The PDK used here is ASAP7 with modified .lib files: the timing, capacitance and power values were changed, while the .lef, .gds and wire RC files are unchanged. All results below are for the modified .lib, and differ from what the original PDK gives.

`src/rtl/ev_timer_pkg.sv`:
```
// Shared types for the event-timer result path: record struct, frame FSM states
// and byte-width helper used to size the serialized record.
package ev_timer_pkg;

  localparam int EV_ID_W = 3;
  localparam int EV_TS_W = 8;
  localparam logic [7:0] SYNC_BYTE_DEF = 8'hA5;

  function automatic int bytes_of(input int w);
    return (w + 7) / 8;
  endfunction

  typedef struct packed {
    logic [EV_ID_W-1:0] id;
    logic [EV_TS_W-1:0] start_ts;
    logic [EV_TS_W-1:0] end_ts;
    logic [EV_TS_W-1:0] delta;
  } ev_rec_t;

  typedef enum logic [2:0] {
    ST_IDLE,
    ST_SYNC,
    ST_SEQ,
    ST_REC,
    ST_GAP,
    ST_TRAILER
  } ev_state_t;

endpackage

```
`src/rtl/ev_rec_flatten.sv`:
```
// Turns one latency record into its big-endian byte image: id, start_ts, end_ts,
// delta, each field zero-padded up to a whole number of bytes.
module ev_rec_flatten
  import ev_timer_pkg::*;
#(
  localparam int IDB = bytes_of(EV_ID_W),
  localparam int TSB = bytes_of(EV_TS_W),
  localparam int RB  = IDB + 3 * TSB
) (
  input  ev_rec_t           rec_i,
  output logic [RB*8-1:0]   bytes_o
);

  logic [IDB*8-1:0] id_pad;
  logic [TSB*8-1:0] start_pad;
  logic [TSB*8-1:0] end_pad;
  logic [TSB*8-1:0] delta_pad;

  always_comb begin
    id_pad    = '0;
    start_pad = '0;
    end_pad   = '0;
    delta_pad = '0;
    id_pad[EV_ID_W-1:0]    = rec_i.id;
    start_pad[EV_TS_W-1:0] = rec_i.start_ts;
    end_pad[EV_TS_W-1:0]   = rec_i.end_ts;
    delta_pad[EV_TS_W-1:0] = rec_i.delta;
  end

  assign bytes_o = {id_pad, start_pad, end_pad, delta_pad};

endmodule

```
`src/rtl/ev_record_serializer.sv`:
```
// Packs latency records into byte frames: SYNC, SEQ, K records, K (tlast).
// A partial frame is closed when no record arrives within FLUSH_TIMEOUT cycles.
module ev_record_serializer
  import ev_timer_pkg::*;
#(
  parameter int         ID_W           = EV_ID_W,
  parameter int         TS_W           = EV_TS_W,
  parameter int         RECS_PER_FRAME = 4,
  parameter int         FLUSH_TIMEOUT  = 64,
  parameter logic [7:0] SYNC_BYTE      = SYNC_BYTE_DEF
) (
  input  logic            clk,
  input  logic            rst,
  input  logic            in_valid,
  output logic            in_ready,
  input  logic [ID_W-1:0] in_id,
  input  logic [TS_W-1:0] in_start_ts,
  input  logic [TS_W-1:0] in_end_ts,
  input  logic [TS_W-1:0] in_delta,
  output logic [7:0]      m_tdata,
  output logic            m_tvalid,
  input  logic            m_tready,
  output logic            m_tlast,
  output logic            busy
);

  localparam int RB    = bytes_of(ID_W) + 3 * bytes_of(TS_W);
  localparam int IDX_W = $clog2(RB + 1);
  localparam int CNT_W = $clog2(FLUSH_TIMEOUT);
  localparam logic [IDX_W-1:0] LAST_IDX = IDX_W'(RB - 1);
  localparam logic [CNT_W-1:0] CNT_LAST = CNT_W'(FLUSH_TIMEOUT - 1);
  localparam logic [7:0]       K_MAX    = 8'(RECS_PER_FRAME);

  ev_state_t        state_q, state_d;
  ev_rec_t          rec_q, rec_d;
  logic [IDX_W-1:0] idx_q, idx_d;
  logic [CNT_W-1:0] cnt_q, cnt_d;
  logic [7:0]       k_q, k_d;
  logic [7:0]       seq_q, seq_d;
  logic [7:0]       tdata_q, tdata_d;
  logic             tlast_q, tlast_d;
  logic             tvalid_q, tvalid_d;
  logic             accept;
  logic [RB*8-1:0]  flat_d;

  function automatic logic [7:0] pick(input logic [RB*8-1:0] v, input logic [IDX_W-1:0] i);
    return v[8*(RB-1-int'(i)) +: 8];
  endfunction

  assign in_ready = ((state_q == ST_IDLE) || (state_q == ST_GAP)) && !rst;
  assign accept   = in_valid && in_ready;
  assign busy     = (state_q != ST_IDLE);
  assign m_tdata  = tdata_q;
  assign m_tlast  = tlast_q;
  assign m_tvalid = tvalid_q;

  // The flattener sees the record as it will be held next cycle, so the first
  // record byte can be registered in the same cycle the record is accepted.
  always_comb begin
    rec_d = rec_q;
    if (accept) begin
      rec_d.id       = in_id;
      rec_d.start_ts = in_start_ts;
      rec_d.end_ts   = in_end_ts;
      rec_d.delta    = in_delta;
    end
  end

  ev_rec_flatten u_flatten (
    .rec_i   (rec_d),
    .bytes_o (flat_d)
  );

  always_comb begin
    state_d  = state_q;
    idx_d    = idx_q;
    cnt_d    = cnt_q;
    k_d      = k_q;
    seq_d    = seq_q;
    tdata_d  = tdata_q;
    tlast_d  = tlast_q;
    tvalid_d = tvalid_q;
    case (state_q)
      ST_IDLE: begin
        if (accept) begin
          state_d  = ST_SYNC;
          k_d      = 8'd1;
          tdata_d  = SYNC_BYTE;
          tlast_d  = 1'b0;
          tvalid_d = 1'b1;
        end
      end
      ST_SYNC: begin
        if (m_tready) begin
          state_d = ST_SEQ;
          tdata_d = seq_q;
        end
      end
      ST_SEQ: begin
        if (m_tready) begin
          state_d = ST_REC;
          idx_d   = '0;
          tdata_d = pick(flat_d, '0);
        end
      end
      ST_REC: begin
        if (m_tready) begin
          if (idx_q == LAST_IDX) begin
            if (k_q == K_MAX) begin
              state_d = ST_TRAILER;
              tdata_d = k_q;
              tlast_d = 1'b1;
            end else begin
              state_d  = ST_GAP;
              cnt_d    = '0;
              tvalid_d = 1'b0;
            end
          end else begin
            idx_d   = idx_q + 1'b1;
            tdata_d = pick(flat_d, idx_q + 1'b1);
          end
        end
      end
      ST_GAP: begin
        // A record arriving on the expiry cycle still joins this frame.
        if (accept) begin
          state_d  = ST_REC;
          k_d      = k_q + 8'd1;
          idx_d    = '0;
          tdata_d  = pick(flat_d, '0);
          tvalid_d = 1'b1;
        end else if (cnt_q == CNT_LAST) begin
          state_d  = ST_TRAILER;
          tdata_d  = k_q;
          tlast_d  = 1'b1;
          tvalid_d = 1'b1;
        end else begin
          cnt_d = cnt_q + 1'b1;
        end
      end
      ST_TRAILER: begin
        if (m_tready) begin
          state_d  = ST_IDLE;
          seq_d    = seq_q + 8'd1;
          tlast_d  = 1'b0;
          tvalid_d = 1'b0;
        end
      end
      default: state_d = ST_IDLE;
    endcase
  end

  always_ff @(posedge clk) begin
    if (rst) begin
      state_q  <= ST_IDLE;
      rec_q    <= '0;
      idx_q    <= '0;
      cnt_q    <= '0;
      k_q      <= '0;
      seq_q    <= '0;
      tdata_q  <= '0;
      tlast_q  <= 1'b0;
      tvalid_q <= 1'b0;
    end else begin
      state_q  <= state_d;
      rec_q    <= rec_d;
      idx_q    <= idx_d;
      cnt_q    <= cnt_d;
      k_q      <= k_d;
      seq_q    <= seq_d;
      tdata_q  <= tdata_d;
      tlast_q  <= tlast_d;
      tvalid_q <= tvalid_d;
    end
  end

endmodule
```
`config.mk`:
```
export PLATFORM = asap7
export DESIGN_NAME = ev_record_serializer
export DESIGN_NICKNAME = d
export VERILOG_FILES = /design/src/rtl/ev_timer_pkg.sv /design/src/rtl/ev_rec_flatten.sv /design/src/rtl/ev_record_serializer.sv
export SDC_FILE = /design/constraint.sdc
export NUM_CORES = 1
export LEC_CHECK = 0
export BC_NLDM_LIB_FILES = /design/modified/asap7sc7p5t_AO_RVT_FF_nldm_211120.lib /design/modified/asap7sc7p5t_INVBUF_RVT_FF_nldm_220122.lib /design/modified/asap7sc7p5t_OA_RVT_FF_nldm_211120.lib /design/modified/asap7sc7p5t_SIMPLE_RVT_FF_nldm_211120.lib /design/modified/asap7sc7p5t_SEQ_RVT_FF_nldm_220123.lib
export BUFFER_PORTS_ARGS = -buffer_cell BUFx4_ASAP7_75t_R
export CAP_MARGIN = 20
export CORE_MARGIN = 1
export CORE_UTILIZATION = 58
export CORNER = BC
export CTS_BUF_LIST = BUFx8_ASAP7_75t_R BUFx16f_ASAP7_75t_R
export CTS_CLUSTER_DIAMETER = 20
export DETAILED_ROUTE_END_ITERATION = 6
export GPL_ROUTABILITY_DRIVEN = 0
export PLACE_DENSITY = 0.81
export SETUP_SLACK_MARGIN = 15.0
export SKIP_CTS_REPAIR_TIMING = 1
export SLEW_MARGIN = 0
export SYNTH_ARGS = -nofsm -noshare
export SYNTH_HDL_FRONTEND = slang
export SYNTH_HIERARCHICAL = 1
export SYNTH_MINIMUM_KEEP_SIZE = 0
export SYNTH_SLANG_ARGS = --single-unit
```
`constraint.sdc`:
```
# times in ps, capacitances in fF
create_clock -name clk -period 250 [get_ports clk]
set_input_delay 12.5 -clock clk [delete_from_list [all_inputs] [get_ports clk]]
set_output_delay 12.5 -clock clk [all_outputs]
set_load 5 [all_outputs]
```
`asap7_excerpts/config.mk`:
```
# From asap7/config.mk (excerpt)
# A value set with ?= is a default, which the design's own settings replace.
export DONT_USE_CELLS          = *x1p*_ASAP7* *xp*_ASAP7*
export DONT_USE_CELLS          += SDF* ICG*
export IO_PLACER_H             ?= M4
export IO_PLACER_V             ?= M5
export PLACE_DENSITY ?= 0.60
export MIN_ROUTING_LAYER       ?= M2
export MIN_CLK_ROUTING_LAYER   ?= M4
export MAX_ROUTING_LAYER       ?= M7
```
`asap7_excerpts/tech.lef`:
```
# From asap7/lef/asap7_tech_1x_201209.lef (excerpt)
LAYER M2
  TYPE ROUTING ;
  DIRECTION HORIZONTAL ;
  WIDTH 0.018 ;
  PITCH 0.045 0.036 ;
END M2
LAYER M3
  TYPE ROUTING ;
  DIRECTION VERTICAL ;
  PITCH 0.036 ;
  WIDTH 0.018 ;
END M3
LAYER M4
  TYPE ROUTING ;
  DIRECTION HORIZONTAL ;
  PITCH 0.048 ;
  WIDTH 0.024 ;
END M4
LAYER M5
  TYPE ROUTING ;
  DIRECTION VERTICAL ;
  PITCH 0.048 ;
  WIDTH 0.024 ;
END M5
LAYER M6
  TYPE ROUTING ;
  DIRECTION HORIZONTAL ;
  PITCH 0.064 ;
  WIDTH 0.032 ;
END M6
LAYER M7
  TYPE ROUTING ;
  DIRECTION VERTICAL ;
  PITCH 0.064 ;
  WIDTH 0.032 ;
  TYPE ROUTING ;
  DIRECTION VERTICAL ;
END M7
# From asap7/lef/asap7sc7p5t_28_R_1x_220121a.lef (excerpt)
SITE asap7sc7p5t
  CLASS CORE ;
  SIZE 0.054 BY 0.270 ;
END asap7sc7p5t
```
`asap7_excerpts/setRC.tcl`:
```
# From asap7/setRC.tcl (excerpt)
# Resistance in kohm and capacitance in fF, per um of wire. Final timing uses extracted values instead.
set_layer_rc -layer M2 -resistance 4.62311E-02 -capacitance 1.84542E-01
set_layer_rc -layer M3 -resistance 3.63251E-02 -capacitance 1.53955E-01
set_layer_rc -layer M4 -resistance 2.03083E-02 -capacitance 1.89434E-01
set_layer_rc -layer M5 -resistance 1.93005E-02 -capacitance 1.71593E-01
set_layer_rc -layer M6 -resistance 1.18619E-02 -capacitance 1.76146E-01
set_layer_rc -layer M7 -resistance 1.25311E-02 -capacitance 1.47030E-01
set_wire_rc -signal -resistance 3.23151E-02 -capacitance 1.73323E-01
set_wire_rc -clock -resistance 5.13971E-02 -capacitance 1.44549E-01
```
`asap7_excerpts/modified/cells.lib`:
```
/* Modified .lib (not the original ASAP7 values) */
/* Excerpt of the modified library that the flow read. It holds, for a selection of cell families,
   the type with the most total area after synthesis of run 1. Some cells of the worst setup path
   after synthesis of run 1 are included. Some of that path's arcs have their delay table, with only
   the index points near the path's slews and loads. Where several tables fit an arc's edges, the
   slowest sets its delay; tables that set no delay on this path are left out. Further tables are
   examples, with their first few index points only. Units and nominal conditions, the same in each
   file, are given once. Other cells, attributes and tables are omitted. */
/* /design/modified/asap7sc7p5t_AO_RVT_FF_nldm_211120.lib (modified) */
library (asap7sc7p5t_AO_RVT_FF_nldm_211120) {
  delay_model : table_lookup;
  capacitive_load_unit (1,ff);
  leakage_power_unit : "1pW";
  time_unit : "1ps";
  voltage_unit : "1V";
  nom_voltage : 0.77;
  lu_table_template (delay_template_7x7_x1) {
    variable_1 : input_net_transition;
    variable_2 : total_output_net_capacitance;
  }
  cell (AO21x1_ASAP7_75t_R) {
    area : 0.08748;
    leakage_power () {
      value : 95.9577;
    }
    pin (Y) {
      direction : output;
      function : "(A1 * A2) + (B)";
    }
    pin (A1) {
      direction : input;
      capacitance : 0.669609;
      rise_capacitance : 0.669609;
      fall_capacitance : 0.660525;
    }
    pin (A2) {
      direction : input;
      capacitance : 0.684907;
      rise_capacitance : 0.684907;
      fall_capacitance : 0.684721;
    }
    pin (B) {
      direction : input;
      capacitance : 0.68522;
      rise_capacitance : 0.676963;
      fall_capacitance : 0.68522;
    }
  }
  cell (AOI22x1_ASAP7_75t_R) {
    area : 0.1458;
    pin (Y) {
      direction : output;
      function : "(!A1 * !B1) + (!A1 * !B2) + (!A2 * !B1) + (!A2 * !B2)";
      timing () {
        related_pin : "B1";
        timing_sense : negative_unate;
        timing_type : combinational;
        when : "(!A1 * !A2 * B2)";
        cell_fall (delay_template_7x7_x1) {
          index_1 ("5, 10");
          index_2 ("0.72, 1.44");
          values ( \
            "3.98929, 4.80484", \
            "4.51973, 5.34928" \
          );
        }
      }
    }
    pin (A1) {
      direction : input;
      capacitance : 1.29482;
      rise_capacitance : 1.29482;
      fall_capacitance : 1.27647;
    }
    pin (A2) {
      direction : input;
      capacitance : 1.44176;
      rise_capacitance : 1.44176;
      fall_capacitance : 1.44129;
    }
    pin (B1) {
      direction : input;
      capacitance : 1.19145;
      rise_capacitance : 1.19066;
      fall_capacitance : 1.19145;
    }
    pin (B2) {
      direction : input;
      capacitance : 1.34844;
      rise_capacitance : 1.33267;
      fall_capacitance : 1.34844;
    }
  }
}
/* /design/modified/asap7sc7p5t_INVBUF_RVT_FF_nldm_220122.lib (modified) */
library (asap7sc7p5t_INVBUF_RVT_FF_nldm_211120) {
  lu_table_template (delay_template_7x7_x1) {
    variable_1 : input_net_transition;
    variable_2 : total_output_net_capacitance;
  }
  power_lut_template (power_template_7x7_x1) {
    variable_1 : input_transition_time;
    variable_2 : total_output_net_capacitance;
  }
  cell (BUFx2_ASAP7_75t_R) {
    area : 0.0729;
    leakage_power () {
      value : 131.338;
    }
    pin (Y) {
      direction : output;
      function : "A";
      internal_power () {
        related_pin : "A";
        rise_power (power_template_7x7_x1) {
          index_1 ("5, 10, 20");
          index_2 ("1.44, 2.88, 5.76");
          values ( \
            "0.236572, 0.247368, 0.258827", \
            "0.229491, 0.238892, 0.2498", \
            "0.223479, 0.230047, 0.23589" \
          );
        }
      }
    }
    pin (A) {
      direction : input;
      capacitance : 0.496256;
      rise_capacitance : 0.496256;
      fall_capacitance : 0.495967;
    }
  }
  cell (BUFx3_ASAP7_75t_R) {
    area : 0.08748;
    pin (Y) {
      direction : output;
      function : "A";
      timing () {
        related_pin : "A";
        timing_sense : positive_unate;
        timing_type : combinational;
        cell_rise (delay_template_7x7_x1) {
          index_1 ("5, 10, 20");
          index_2 ("2.88, 5.76, 11.52, 23.04");
          values ( \
            "9.95303, 12.1264, 16.1124, 23.8243", \
            "11.0832, 13.2483, 17.2286, 24.9416", \
            "13.1212, 15.2958, 19.2439, 26.9594" \
          );
        }
      }
    }
    pin (A) {
      direction : input;
      capacitance : 0.596421;
      rise_capacitance : 0.596295;
      fall_capacitance : 0.596421;
    }
  }
  cell (INVx1_ASAP7_75t_R) {
    area : 0.04374;
    leakage_power () {
      value : 71.1033;
    }
    pin (Y) {
      direction : output;
      function : "!A";
      timing () {
        related_pin : "A";
        timing_sense : negative_unate;
        timing_type : combinational;
        cell_rise (delay_template_7x7_x1) {
          index_1 ("5, 10");
          index_2 ("0.72, 1.44, 2.88");
          values ( \
            "3.4492, 4.76071, 7.32886", \
            "4.43076, 5.87751, 8.43409" \
          );
        }
      }
    }
    pin (A) {
      direction : input;
      capacitance : 0.724739;
      rise_capacitance : 0.724699;
      fall_capacitance : 0.724739;
    }
  }
}
/* /design/modified/asap7sc7p5t_OA_RVT_FF_nldm_211120.lib (modified) */
library (asap7sc7p5t_OA_RVT_FF_nldm_211120) {
  lu_table_template (delay_template_7x7_x1) {
    variable_1 : input_net_transition;
    variable_2 : total_output_net_capacitance;
  }
  cell (OA211x2_ASAP7_75t_R) {
    area : 0.11664;
    leakage_power () {
      value : 127.449;
    }
    pin (Y) {
      direction : output;
      function : "(A1 * B * C) + (A2 * B * C)";
      timing () {
        related_pin : "B";
        timing_sense : positive_unate;
        timing_type : combinational;
        when : "(A1 * A2 * C)";
        cell_fall (delay_template_7x7_x1) {
          index_1 ("5, 10, 20");
          index_2 ("1.44, 2.88, 5.76");
          values ( \
            "21.4796, 23.8978, 27.7392", \
            "22.8098, 25.2253, 29.0755", \
            "25.437, 27.856, 31.7077" \
          );
        }
      }
    }
    pin (A1) {
      direction : input;
      capacitance : 0.454579;
      rise_capacitance : 0.450777;
      fall_capacitance : 0.454579;
    }
    pin (A2) {
      direction : input;
      capacitance : 0.479152;
      rise_capacitance : 0.478856;
      fall_capacitance : 0.479152;
    }
    pin (B) {
      direction : input;
      capacitance : 0.367094;
      rise_capacitance : 0.367094;
      fall_capacitance : 0.361444;
    }
    pin (C) {
      direction : input;
      capacitance : 0.375699;
      rise_capacitance : 0.375699;
      fall_capacitance : 0.368879;
    }
  }
}
/* /design/modified/asap7sc7p5t_SIMPLE_RVT_FF_nldm_211120.lib (modified) */
library (asap7sc7p5t_SIMPLE_RVT_FF_nldm_250407) {
  lu_table_template (delay_template_7x7) {
    variable_1 : input_net_transition;
    variable_2 : total_output_net_capacitance;
  }
  power_lut_template (power_template_7x7) {
    variable_1 : input_transition_time;
    variable_2 : total_output_net_capacitance;
  }
  cell (AND2x2_ASAP7_75t_R) {
    area : 0.08748;
    cell_leakage_power : 101.442;
    leakage_power () {
      value : 101.442;
    }
    pin (Y) {
      direction : output;
      function : "(A * B)";
    }
    pin (A) {
      direction : input;
      capacitance : 0.684288;
      rise_capacitance : 0.684288;
      fall_capacitance : 0.670626;
    }
    pin (B) {
      direction : input;
      capacitance : 0.698183;
      rise_capacitance : 0.697128;
      fall_capacitance : 0.698183;
    }
  }
  cell (AND3x1_ASAP7_75t_R) {
    area : 0.08748;
    pin (Y) {
      direction : output;
      function : "(A * B * C)";
      timing () {
        related_pin : "C";
        timing_sense : positive_unate;
        timing_type : combinational;
        cell_rise (delay_template_7x7) {
          index_1 ("5, 10, 20");
          index_2 ("0.72, 1.44");
          values ( \
            "14.0502, 16.1863", \
            "14.5993, 16.7315", \
            "15.5821, 17.7215" \
          );
        }
      }
    }
    pin (A) {
      direction : input;
      capacitance : 0.79052;
      rise_capacitance : 0.789431;
      fall_capacitance : 0.79052;
    }
    pin (B) {
      direction : input;
      capacitance : 0.741061;
      rise_capacitance : 0.741061;
      fall_capacitance : 0.727544;
    }
    pin (C) {
      direction : input;
      capacitance : 0.780955;
      rise_capacitance : 0.780955;
      fall_capacitance : 0.766508;
    }
  }
  cell (NAND2x1_ASAP7_75t_R) {
    area : 0.08748;
    cell_leakage_power : 139.474;
    leakage_power () {
      value : 139.474;
    }
    pin (Y) {
      direction : output;
      function : "(!A) + (!B)";
      timing () {
        related_pin : "B";
        timing_sense : negative_unate;
        timing_type : combinational;
        cell_fall (delay_template_7x7) {
          index_1 ("5, 10");
          index_2 ("0.72, 1.44");
          values ( \
            "4.62245, 6.01477", \
            "5.65529, 7.32263" \
          );
        }
      }
    }
    pin (A) {
      direction : input;
      capacitance : 1.25162;
      rise_capacitance : 1.25162;
      fall_capacitance : 1.21256;
    }
    pin (B) {
      direction : input;
      capacitance : 1.25344;
      rise_capacitance : 1.25157;
      fall_capacitance : 1.25344;
    }
  }
  cell (NOR2x1_ASAP7_75t_R) {
    area : 0.08748;
    cell_leakage_power : 94.4982;
    leakage_power () {
      value : 94.4982;
    }
    pin (Y) {
      direction : output;
      function : "(!A * !B)";
      timing () {
        related_pin : "A";
        timing_sense : negative_unate;
        timing_type : combinational;
        cell_rise (delay_template_7x7) {
          index_1 ("5, 10");
          index_2 ("0.72, 1.44, 2.88");
          values ( \
            "3.70679, 4.73882, 6.75734", \
            "4.37261, 5.43758, 7.4662" \
          );
        }
      }
      internal_power () {
        related_pin : "B";
        rise_power (power_template_7x7) {
          index_1 ("5, 10, 20");
          index_2 ("0.72, 1.44");
          values ( \
            "0.763438, 0.781081", \
            "0.743822, 0.758453", \
            "0.740356, 0.747779" \
          );
        }
      }
    }
    pin (A) {
      direction : input;
      capacitance : 1.13302;
      rise_capacitance : 1.09486;
      fall_capacitance : 1.13302;
    }
    pin (B) {
      direction : input;
      capacitance : 1.14836;
      rise_capacitance : 1.14836;
      fall_capacitance : 1.14632;
    }
  }
  cell (OR3x1_ASAP7_75t_R) {
    area : 0.08748;
    cell_leakage_power : 107.026;
    leakage_power () {
      value : 107.026;
    }
    pin (Y) {
      direction : output;
      function : "(A) + (B) + (C)";
      timing () {
        related_pin : "A";
        timing_sense : positive_unate;
        timing_type : combinational;
        cell_rise (delay_template_7x7) {
          index_1 ("5, 10");
          index_2 ("0.72, 1.44, 2.88");
          values ( \
            "6.79016, 8.20495, 10.8567", \
            "7.7467, 9.16327, 11.8202" \
          );
        }
      }
    }
    pin (A) {
      direction : input;
      capacitance : 0.62101;
      rise_capacitance : 0.62101;
      fall_capacitance : 0.619844;
    }
    pin (B) {
      direction : input;
      capacitance : 0.582528;
      rise_capacitance : 0.571387;
      fall_capacitance : 0.582528;
    }
    pin (C) {
      direction : input;
      capacitance : 0.613955;
      rise_capacitance : 0.601505;
      fall_capacitance : 0.613955;
    }
  }
  cell (TIELOx1_ASAP7_75t_R) {
    area : 0.04374;
    cell_leakage_power : 2.95042;
    leakage_power () {
      value : 2.95042;
    }
    pin (L) {
      direction : output;
      function : "0";
    }
  }
  cell (XOR2x2_ASAP7_75t_R) {
    area : 0.16038;
    cell_leakage_power : 246.043;
    leakage_power () {
      value : 246.043;
    }
    pin (Y) {
      direction : output;
      function : "(A * !B) + (!A * B)";
      timing () {
        related_pin : "A";
        timing_sense : non_unate;
        timing_type : combinational;
        cell_rise (delay_template_7x7) {
          index_1 ("5, 10, 20");
          index_2 ("1.44, 2.88");
          values ( \
            "23.2362, 25.8367", \
            "24.7122, 27.3169", \
            "27.2792, 29.886" \
          );
        }
      }
    }
    pin (A) {
      direction : input;
      capacitance : 1.19499;
      rise_capacitance : 1.10246;
      fall_capacitance : 1.19499;
    }
    pin (B) {
      direction : input;
      capacitance : 1.29809;
      rise_capacitance : 1.29809;
      fall_capacitance : 1.29024;
    }
  }
}
/* /design/modified/asap7sc7p5t_SEQ_RVT_FF_nldm_220123.lib (modified) */
library (asap7sc7p5t_SEQ_RVT_FF_nldm_220123) {
  lu_table_template (delay_template_7x7) {
    variable_1 : input_net_transition;
    variable_2 : total_output_net_capacitance;
  }
  power_lut_template (passive_power_template_7x1) {
    variable_1 : input_transition_time;
  }
  cell (DFFHQNx1_ASAP7_75t_R) {
    area : 0.2916;
    leakage_power () {
      value : 331.536;
    }
    pin (QN) {
      direction : output;
      function : "IQN";
      timing () {
        related_pin : "CLK";
        timing_sense : non_unate;
        timing_type : rising_edge;
        cell_rise (delay_template_7x7) {
          index_1 ("5, 10");
          index_2 ("0.72, 1.44, 2.88");
          values ( \
            "31.0545, 34.1193, 39.1303", \
            "32.5016, 35.5298, 40.5464" \
          );
        }
      }
    }
    pin (CLK) {
      direction : input;
      capacitance : 0.626412;
      rise_capacitance : 0.620939;
      fall_capacitance : 0.626412;
      internal_power () {
        when : "(!D * !QN)";
        fall_power (passive_power_template_7x1) {
          index_1 ("5, 10, 20");
          values ( \
            "0.992716, 0.984703, 0.977571" \
          );
        }
      }
    }
    pin (D) {
      direction : input;
      capacitance : 0.74562;
      rise_capacitance : 0.74562;
      fall_capacitance : 0.743107;
    }
    ff (IQN,IQNN) {
      clocked_on : "CLK";
      next_state : "!D";
    }
  }
}
```
Results with the modified .lib:
=== Cells and area after synthesis of run 1, for the excerpt's cell types ===
{| class="wikitable"
|+ Instances and area
! cell !! count !! area of all instances (um^2)
|-
| DFFHQNx1 || 65 || 18.954
|-
| BUFx2 || 61 || 4.447
|-
| NOR2x1 || 39 || 3.412
|-
| AND2x2 || 38 || 3.324
|-
| AO21x1 || 36 || 3.149
|-
| NAND2x1 || 33 || 2.887
|-
| OA211x2 || 23 || 2.683
|-
| INVx1 || 45 || 1.968
|-
| AND3x1 || 19 || 1.662
|-
| AOI22x1 || 8 || 1.166
|-
| OR3x1 || 13 || 1.137
|-
| XOR2x2 || 4 || 0.642
|-
| BUFx3 || 5 || 0.437
|-
| TIELOx1 || 1 || 0.044
|-
| types not in the excerpt (22) || 108 || 13.384
|-
| total || 498 || 59.297
|}

=== Worst setup path after synthesis of run 1, arc by arc ===
Ideal clock, no wire load.

* Path type: reg-to-reg
* Launch clock arrival: 0.0 ps

{| class="wikitable"
|+ Arc by arc
! cell !! arc !! edges !! slew at the input (ps) !! load capacitance (fF) !! cell delay (ps) !! arrival at the output (ps)
|-
| DFFHQNx1 || CLK->QN || rise->rise || 0.0 || 0.60 || 29.1 || 29.1
|-
| BUFx3 || A->Y || rise->rise || 10.8 || 5.18 || 13.0 || 42.1
|-
| AND2x4 || B->Y || rise->rise || 10.2 || 7.11 || 15.6 || 57.7
|-
| AND3x1 || C->Y || rise->rise || 12.0 || 0.50 || 14.1 || 71.8
|-
| BUFx2 || A->Y || rise->rise || 6.4 || 2.09 || 10.7 || 82.6
|-
| BUFx3 || A->Y || rise->rise || 7.1 || 9.53 || 15.2 || 97.8
|-
| BUFx2 || A->Y || rise->rise || 16.5 || 7.35 || 18.5 || 116.3
|-
| AO21x1 || A2->Y || rise->rise || 18.5 || 1.19 || 9.4 || 125.7
|-
| BUFx2 || A->Y || rise->rise || 5.9 || 1.25 || 9.6 || 135.3
|-
| NAND2x1 || B->Y || rise->fall || 5.3 || 0.36 || 4.0 || 139.3
|-
| OA211x2 || B->Y || fall->fall || 6.8 || 1.13 || 21.4 || 160.7
|-
| NOR2x1 || A->Y || fall->rise || 8.8 || 1.19 || 4.9 || 165.6
|-
| AOI22x1 || B1->Y || rise->fall || 6.0 || 1.06 || 4.5 || 170.1
|-
| AOI221x1 || B1->Y || fall->rise || 11.6 || 0.75 || 6.1 || 176.2
|}

* Arrival time: 176.2 ps
* Required time: 235.8 ps
* Path slack: 59.6 ps

Results with the modified .lib:
==> impl_metrics.tcl, run 1 <==
set metrics [dict create \
    status "complete, no violations" \
    nets 518 \
    dp.cells 549 \
    cap_viol_max_count 0 \
    power_mw 1.82 \
    finalSetupViolCount 0 \
    row_count 37 \
    final_area_um2 62.8 \
    synth_flop_cell "DFFHQNx1" \
    ys_seq_area_frac 0.320 \
    yosysTopAreaCell "DFFHQNx1" \
    num_antenna_cells 0 \
    fp.dieW_um 12.1 \
    critPathKind "reg -> reg" \
    via_per_inst 7.11 \
    vias 4022 \
    finalNonFillerCells 566 \
    async_flop_share 0 \
    ys_ff_latch 65 \
    cts_root_buf "BUFx8" \
    timing.setup.tns_ps 0 \
    drc 0 \
    first_global_vias 3669 \
    fin_crit_sh 0.796 \
    clockBufferDepth 2 \
    area_growth_pct 5.97 \
    drtPass1Iterations 4 \
    critPathMaxFanout 54 \
    tightest_slew_ps 88.4 \
    dp_slack_ps 55.6 \
    routed_wl_um 1060 \
    ios 43 \
    peakVddDrop_mv 10.5 \
    synth_area_leaders "DFFHQNx1 32%, BUFx2 7.5%, NOR2x1 5.8%, AND2x2 5.6%, AO21x1 5.3%" \
    clk_pin_slew_ps 11 \
    crit_path_end_kind "register" \
    cts_tree "built" \
    drive_gt1_frac 0.321 \
    p_per_area_nw_per_um2 28900 \
    max_slew_margin 0.724 \
    slew_violations 0 \
    synth_cells 498 \
    ys_warn_count 33 \
    dp_hpwl_um 763 \
    crit_path_start_kind "register" \
    grt_max_degree 55 \
    rsz0062_at_grt "false" \
    die_height_um 12.1 \
    worst_clock_skew_ps 2.30 \
    htreeDepth 3 \
    synth.distinct_cells 36 \
    max_freq_ghz 5.02 \
    numCtsBuffers 9 \
    wl_per_cell_um 1.87 \
    dpl-instance-area_um2 60.4 \
    core-area_um2 100 \
    grtUsageTotal 0.0901 \
    crit_required_ps 271 \
    io_buffers 42 \
    cellLeakagePower_nw 65.7 \
    start_util 0.591 \
    ant_nets 0 \
    min_period_ps 199 \
    netlist_area_um2 59.3 \
    hp-class "in -> reg" \
    cts.sinks 65 \
    arrival_ps 220 \
    avgSynthCellArea_um2 0.119 \
    fp.dieArea_um2 147 \
    grt_pass1_wl_um 1720 \
    drtIter0Drc 131 \
    clk_latency_ps 30 \
    synth_top_area_frac 0.320 \
    hold_viol 0 \
    grt-ovfl-total 0 \
    setup_slack_ps 51.0 \
]
==> path summary, 6_finish.rpt <==
kind | from | end | slack (ps) | cells past startpoint
worst max-delay path | state_q[1] | m_tdata[0] | 51 | 10
worst min-delay path | in_delta[3] | rec_q[3] | 2 | 3
worst max register to register | state_q[1] | m_tdata[0] | 51 | 10
worst min register to register | cnt_q[5] | cnt_q[5] | 33 | 1
==> report_power, final <==
part           leakage, nW  total, mW  internal [mW]  switching, mW
clock network         3.09      0.386          0.193          0.193
registers             23.4      0.691          0.656         0.0348
logic                 39.2      0.740          0.359          0.380
==> area by class of cell <==
class | instances | area, µm²
clock inverter | 7 | 0.831
multi-input combinational | 311 | 32.1
timing repair buffer | 49 | 4.94
inverter | 46 | 2.03
sequential | 65 | 19.0
tap | 74 | 2.16
tie | 5 | 0.219
fill | 540 | 37.5
clock buffer | 9 | 1.57
==> worst max-delay path, cell delays in order (launching register included) <==
cell and delay [ps]:
DFFHQNx1 32, BUFx3 17, AND2x4 17, AND3x1 25, BUFx6f 21, AO21x1 14
NAND2x1 5, OA211x2 22, NOR2x1 5, AOI22x1 5, AOI221x1 7
==> cells by family after synthesis <==
family,count (synthesis),share of synthesized area
AND/OR/NAND/NOR,191,0.298
buffers and inverters,121,0.138
other,1,0.000738
AO/OA/AOI/OAI,113,0.225
flip-flops,65,0.320
XOR/XNOR,7,0.0189
==> per-stage QoR <==
stage | hold WS, ps | utilization
floorplan | 20.0 | -
global placement | 28.8 | 0.602
detailed placement | 28.7 | 0.602
CTS | -3.09 | 0.626
global route | 1.96 | 0.626
finish | 2.38 | 0.626
==> metal layers <==
metal	global-route usage	wire length [µm]	vias to the layer above
M3	0.163	477	226
M5	0.0266	28	0
M1	-	-	1637
M2	0.227	448	2121
M6	0	0	0
M7	0	0	-
M4	0.0262	102	38
==> synthesized netlist by cell type, types with 5 or more instances <==
master	instances
DFFHQNx1	65
BUFx2	61
INVx1	45
NOR2x1	39
AND2x2	38
AO21x1	36
NAND2x1	33
OA211x2	23
AND3x1	19
AND4x1	14
OAI21x1	14
OR3x1	13
OR2x2	11
OR4x1	9
OR5x1	9
AOI221x1	8
AOI22x1	8
OA21x2	8
BUFx6f	7
BUFx3	5
==> sequential cells by signal, indices dropped and copies added, names as in the netlist <==
| register | cells |
|---|---|
| m_tdata | 8 |
| seq_q | 8 |
| k_q | 8 |
| rec_q | 27 |
| m_tlast | 1 |
| idx_q | 3 |
| state_q | 3 |
| m_tvalid | 1 |
| cnt_q | 6 |
==> placed cells by master, fill, tap and decap left out, types with 2 or more instances in the layout <==
master	n
NAND2x2	2
XOR2x2	4
XNOR2x2	3
AOI211x1	4
OR4x1	9
AO21x1	36
OR2x2	11
AO32x1	3
OA211x2	23
TIELOx1	5
OR3x1	13
BUFx3	5
NAND2x1	33
BUFx8	9
NOR2x1	39
AOI21x1	4
AND2x2	38
AND3x1	19
AND4x1	14
INVx1	45
INVx5	2
INVx3	3
OAI21x1	14
BUFx4	42
OA21x2	8
AOI221x1	8
DFFHQNx1	65
AOI22x1	8
OAI22x1	3
OR5x1	9
Power figures use the tool's default switching activity.
==> inputs of run 2 (changes only) <==
clock period = 200 ps   (was 250 ps; I/O delays follow)
Results with the modified .lib:
==> run 2 against run 1 <==
  * Maximum frequency rose by 12%
  * Sequential cell count unchanged
  * Hold slack got worse by 1.1 ps
  * Register-to-register slack worse by 28 ps
  * Combinational power grew 29%
  * Cell area up 1.8%
  * First-iteration DRC count down 63%
==> impl_metrics.tcl, run 2 (synthesis results as in run 1) <==
set metrics [dict create \
    timing.rr.end "m_tdata[6]" \
    min_period_ps 177 \
    power.switching_mw 0.738 \
    fp.dieArea_um2 147 \
    arrival_ps 197 \
    status "complete, no violations" \
    rsz0062_at_grt "false" \
    internal_power_mw 1.52 \
    timing.setup.tns_ps 0 \
    p_per_area_nw_per_um2 35300 \
    worst_clock_skew_ps 1.92 \
    finalNonFillerCells 581 \
    area_growth_pct 7.89 \
    reg2reg_from "state_q[0]" \
    critPathKind "reg -> reg" \
    clk_latency_ps 30 \
    cap_viol_max_count 0 \
    cts_root_buf "BUFx8" \
    drive_gt1_frac 0.341 \
    final_area_um2 64.0 \
    holdPathEnd "rec_q[4]" \
    m3RoutedLength_um 509 \
    nets 535 \
    clockBufferDepth 2 \
    fin_crit_sh 0.886 \
    swShare 0.327 \
    crit_path_end_kind "register" \
    numCtsBuffers 9 \
    num_antenna_cells 0 \
    wl_per_cell_um 1.88 \
    wl_m4_um 97 \
    slowest_delay_ps 37 \
    tightest_slew_ps 83.3 \
    drtPass1Iterations 4 \
    max_slew_margin 0.740 \
    max_freq_ghz 5.64 \
    clkPwrFrac 0.194 \
    cts_tree "built" \
    top_register "rec_q" \
    fp.dieW_um 12.1 \
    finalSetupViolCount 0 \
    io_buffers 42 \
    layout_common_cells "65 x DFFHQNx1, 45 x INVx1, 42 x BUFx4" \
    via_per_inst 7.13 \
    wl_m2_um 451 \
    dp_hpwl_um 817 \
    final_common_cell "DFFHQNx1" \
    peakVddDrop_mv 11.1 \
    slew_violations 0 \
    whs_ps 1.32 \
    dp.cells 562 \
    drc 0 \
    reg2reg_slack_ps 23 \
    reg2reg_depth 9 \
    grt-ovfl-total 0 \
    critPathMaxFanout 11 \
    highest_layer "M6" \
    worst_path_max_delay_cell "DFFHQNx1" \
    drtIter0Drc 49 \
    crit_required_ps 220 \
    dpl-instance-area_um2 61.7 \
    largest_reg_flops 27 \
    grt_max_degree 46 \
    start_util 0.591 \
    grtUsageTotal 0.0945 \
    ios 43 \
    p_comb_frac 0.423 \
    ant_nets 0 \
    hold_path_depth 3 \
    cellLeakagePower_nw 68.0 \
    vias 4141 \
    routed_wl_um 1100 \
    row_count 37 \
    hp-class "in -> reg" \
    crit_path_start_kind "register" \
    htreeDepth 3 \
    cts.sinks 65 \
    min_from "in_delta[4]" \
    seq_power_share 0.383 \
    die_height_um 12.1 \
    core-area_um2 100 \
    hold_viol 0 \
    cp_cell_sequence "AND2x4 -> AND3x1 -> BUFx6f -> AO21x1 -> NAND2x1 -> OA211x2 -> NOR2x1 -> AOI21x1 -> AOI221x1" \
    clk_pin_slew_ps 9 \
    first_global_vias 3795 \
    grt_pass1_wl_um 1800 \
]
[run 2: cell types whose count changed in the layout (fill, tap and decap cells not counted), sizes merged]
cell	before	now
INV	52	51
BUF	58	75
CKINVDC	1	0
[run 2: worst max path at each step]
stage | from | endpoint | cells after the start | slack (ps)
5_1_grt | state_q[0] | m_tdata[2] | 9 | 17
4_1_cts | state_q[0] | m_tdata[0] | 9 | 25
3_5_place_dp | state_q[0] | m_tdata[0] | 9 | 24
6_report | state_q[0] | m_tdata[6] | 9 | 23
3_3_place_gp | state_q[0] | m_tdata[0] | 9 | 24
2_1_floorplan | state_q[0] | m_tdata[0] | 13 | 15
[run 2: stage by stage]
step                       util  power (mW)  worst slack [ps]
after floorplan               -        1.76              15.1
after global placement    0.615        1.82              24.2
after detailed placement  0.615        1.83              23.6
after CTS                 0.634        2.25              25.4
after global routing      0.638        2.31              16.9
final                     0.638        2.26              22.8
[run 2: area by class of cell]
cell class,instances,area (µm²)
fill,546,36.4
multi-input combinational,311,32.1
sequential,65,19.0
timing repair buffer,66,6.55
tap,74,2.16
inverter,46,2.03
clock buffer,9,1.57
clock inverter,5,0.365
tie,5,0.219
[run 2: worst max-delay path: cells and delay by family (launching register included)]
family          cells  cell delay (ps)
compound gates      4               45
flops               1               37
buf+inv             1               17
simple gates        4               61
[run 2: metal layers]
layer	global-route usage	vias up
M6	0	0
M1	-	1669
M5	0.0313	3
M2	0.233	2183
M3	0.175	247
M4	0.0249	39
M7	0	-
[run 2: power by group through the flow]
stage | registers, mW | clock network [mW] | logic [mW]
floorplan | 0.873 | 0 | 0.889
detailed placement | 0.883 | 0 | 0.945
global placement | 0.882 | 0 | 0.937
CTS | 0.865 | 0.441 | 0.948
finish | 0.865 | 0.438 | 0.953
global route | 0.868 | 0.459 | 0.985
==> inputs of run 3 (changes only) <==
==> constraint.sdc (replaced) <==
# times in ps, capacitances in fF
create_clock -name clk -period 170 [get_ports clk]
set_input_delay 8.5 -clock clk [delete_from_list [all_inputs] [get_ports clk]]
set_output_delay 8.5 -clock clk [all_outputs]
set_load 0.5 [all_outputs]
Results with the modified .lib:
==> run 3 against run 2 <==
  * Sequential power increased by 17%
  * First-iteration DRC count increased by 130%
  * Die area unchanged
  * Total power increased by 20%
  * Largest cell class unchanged
==> impl_metrics.tcl, run 3 (synthesis results as in run 1) <==
set metrics [dict create \
    via_per_inst 7.07 \
    drtIter0Drc 113 \
    top_register "rec_q" \
    ios 43 \
    grt_max_degree 46 \
    hold_viol 0 \
    rsz0062_at_grt "true" \
    clkPwrFrac 0.210 \
    drtPass1Iterations 4 \
    start_util 0.591 \
    p_per_area_nw_per_um2 40000 \
    row_count 37 \
    numCtsBuffers 9 \
    critPathMaxFanout 14 \
    grt_pass1_wl_um 1800 \
    slew_violations 0 \
    status "complete, no violations" \
    slowest_delay_ps 37 \
    crit_path_start_kind "register" \
    timing.setup.tns_ps 0 \
    finalSetupViolCount 0 \
    drive_gt1_frac 0.399 \
    clk_latency_ps 30 \
    wl_m2_um 442 \
    dp.cells 573 \
    cap_viol_max_count 0 \
    clockBufferDepth 2 \
    fin_util 0.676 \
    max_freq_ghz 6.35 \
    cellLeakagePower_nw 73.7 \
    die_height_um 12.1 \
    swShare 0.316 \
    nets 570 \
    cp.depth 5 \
    p_comb_frac 0.417 \
    arrival_ps 184 \
    critical_path.top_delay_family "compound AO/OA/AOI/OAI gates" \
    ant_nets 0 \
    grtUsageTotal 0.0935 \
    worst_path_max_delay_cell "DFFHQNx1" \
    power_mw 2.71 \
    cts_tree "built" \
    reg2reg_depth 5 \
    largest_reg_flops 27 \
    power.switching_mw 0.859 \
    crit_required_ps 196 \
    routed_wl_um 1160 \
    hp-class "in -> reg" \
    fin_crit_sh 0.926 \
    crit_path_end_kind "register" \
    dp_slack_ps 5.46 \
    worst_clock_skew_ps 1.97 \
    hold_path_depth 3 \
    internal_power_mw 1.86 \
    max_slew_margin 0.704 \
    final_common_cell "DFFHQNx1" \
    dp_hpwl_um 821 \
    crit_buf_inv 1 \
    cts.sinks 65 \
    cp_cell_sequence "BUFx5 -> OR5x1 -> OA33x2 -> OR3x1 -> OA211x2" \
    num_antenna_cells 0 \
    min_period_ps 157 \
    grt-ovfl-total 0 \
    wl_per_cell_um 1.87 \
    critPathKind "reg -> reg" \
    m3RoutedLength_um 560 \
    clk_pin_slew_ps 11 \
    tightest_slew_ps 94.9 \
    first_global_vias 3872 \
    layout_common_cells "64 x DFFHQNx1, 45 x INVx1, 42 x BUFx4" \
    seq_power_share 0.373 \
    htreeDepth 3 \
    fp.dieArea_um2 147 \
    cts_root_buf "BUFx8" \
    fp.dieW_um 12.1 \
    vias 4368 \
    finalNonFillerCells 618 \
    io_buffers 42 \
    peakVddDrop_mv 14.5 \
    setup_slack_ps 12.6 \
    drc 0 \
    wl_m4_um 115 \
    area_growth_pct 14.4 \
    core-area_um2 100 \
]
-- run 3: cell count changes in the layout (fill, tap and decap cells not counted), moves of 2 or more --
cell    delta
BUFx3     +10
INVx5      +2
AO21x2     +2
BUFx4f     +2
INVx2      -2
BUFx2     +21
AO21x1     -2
-- run 3: worst reg2reg max path: stages (launching register included) --
cell and delay, ps:
DFFHQNx1 37, BUFx5 20, OR5x1 26, OA33x2 32, OR3x1 19, OA211x2 21
-- run 3: power groups by stage --
stage               clock [mW]  sequential, mW  combinational (mW)
CTS                      0.572            1.01                1.08
global route             0.593            1.01                1.17
detailed placement           0            1.03                1.08
finish                   0.570            1.01                1.13
global placement             0            1.03                1.07
floorplan                    0            1.03                1.01
-- run 3: layer usage --
metal  track usage  share of wire  vias to the layer above
M5          0.0319          0.033                        2
M4          0.0230          0.099                       44
M1               -              -                     1741
M2           0.222           0.38                     2301
M6               0        0.00086                        0
M3           0.180           0.48                      280
M7               0              0                        -
-- run 3: stage by stage --
step           hold WS (ps)  area (µm²)
4_1_cts               -12.9        65.0
5_1_grt               0.217        67.8
6_report             0.0584        67.8
2_1_floorplan          16.0        60.4
3_5_place_dp           19.4        62.6
3_3_place_gp           19.3        62.6
-- run 3: final cells by class --
cell class | instances | area, µm²
fillers | 517 | 32.5
inverters | 46 | 2.03
multi-input cells | 311 | 32.5
flip-flops and latches | 65 | 19.0
tie cells | 5 | 0.219
well taps | 74 | 2.16
clock buffers | 9 | 1.57
repair buffers | 101 | 9.56
clock inverters | 7 | 0.846
-- run 3: path summary, 6_finish.rpt --
kind                    to   startpoint  slack, ps
hold / removal    rec_q[2]  in_delta[2]       0.06
hold reg to reg   m_tvalid     m_tvalid         33
setup reg to reg  cnt_q[1]   state_q[0]         13
setup / recovery  cnt_q[1]   state_q[0]         13
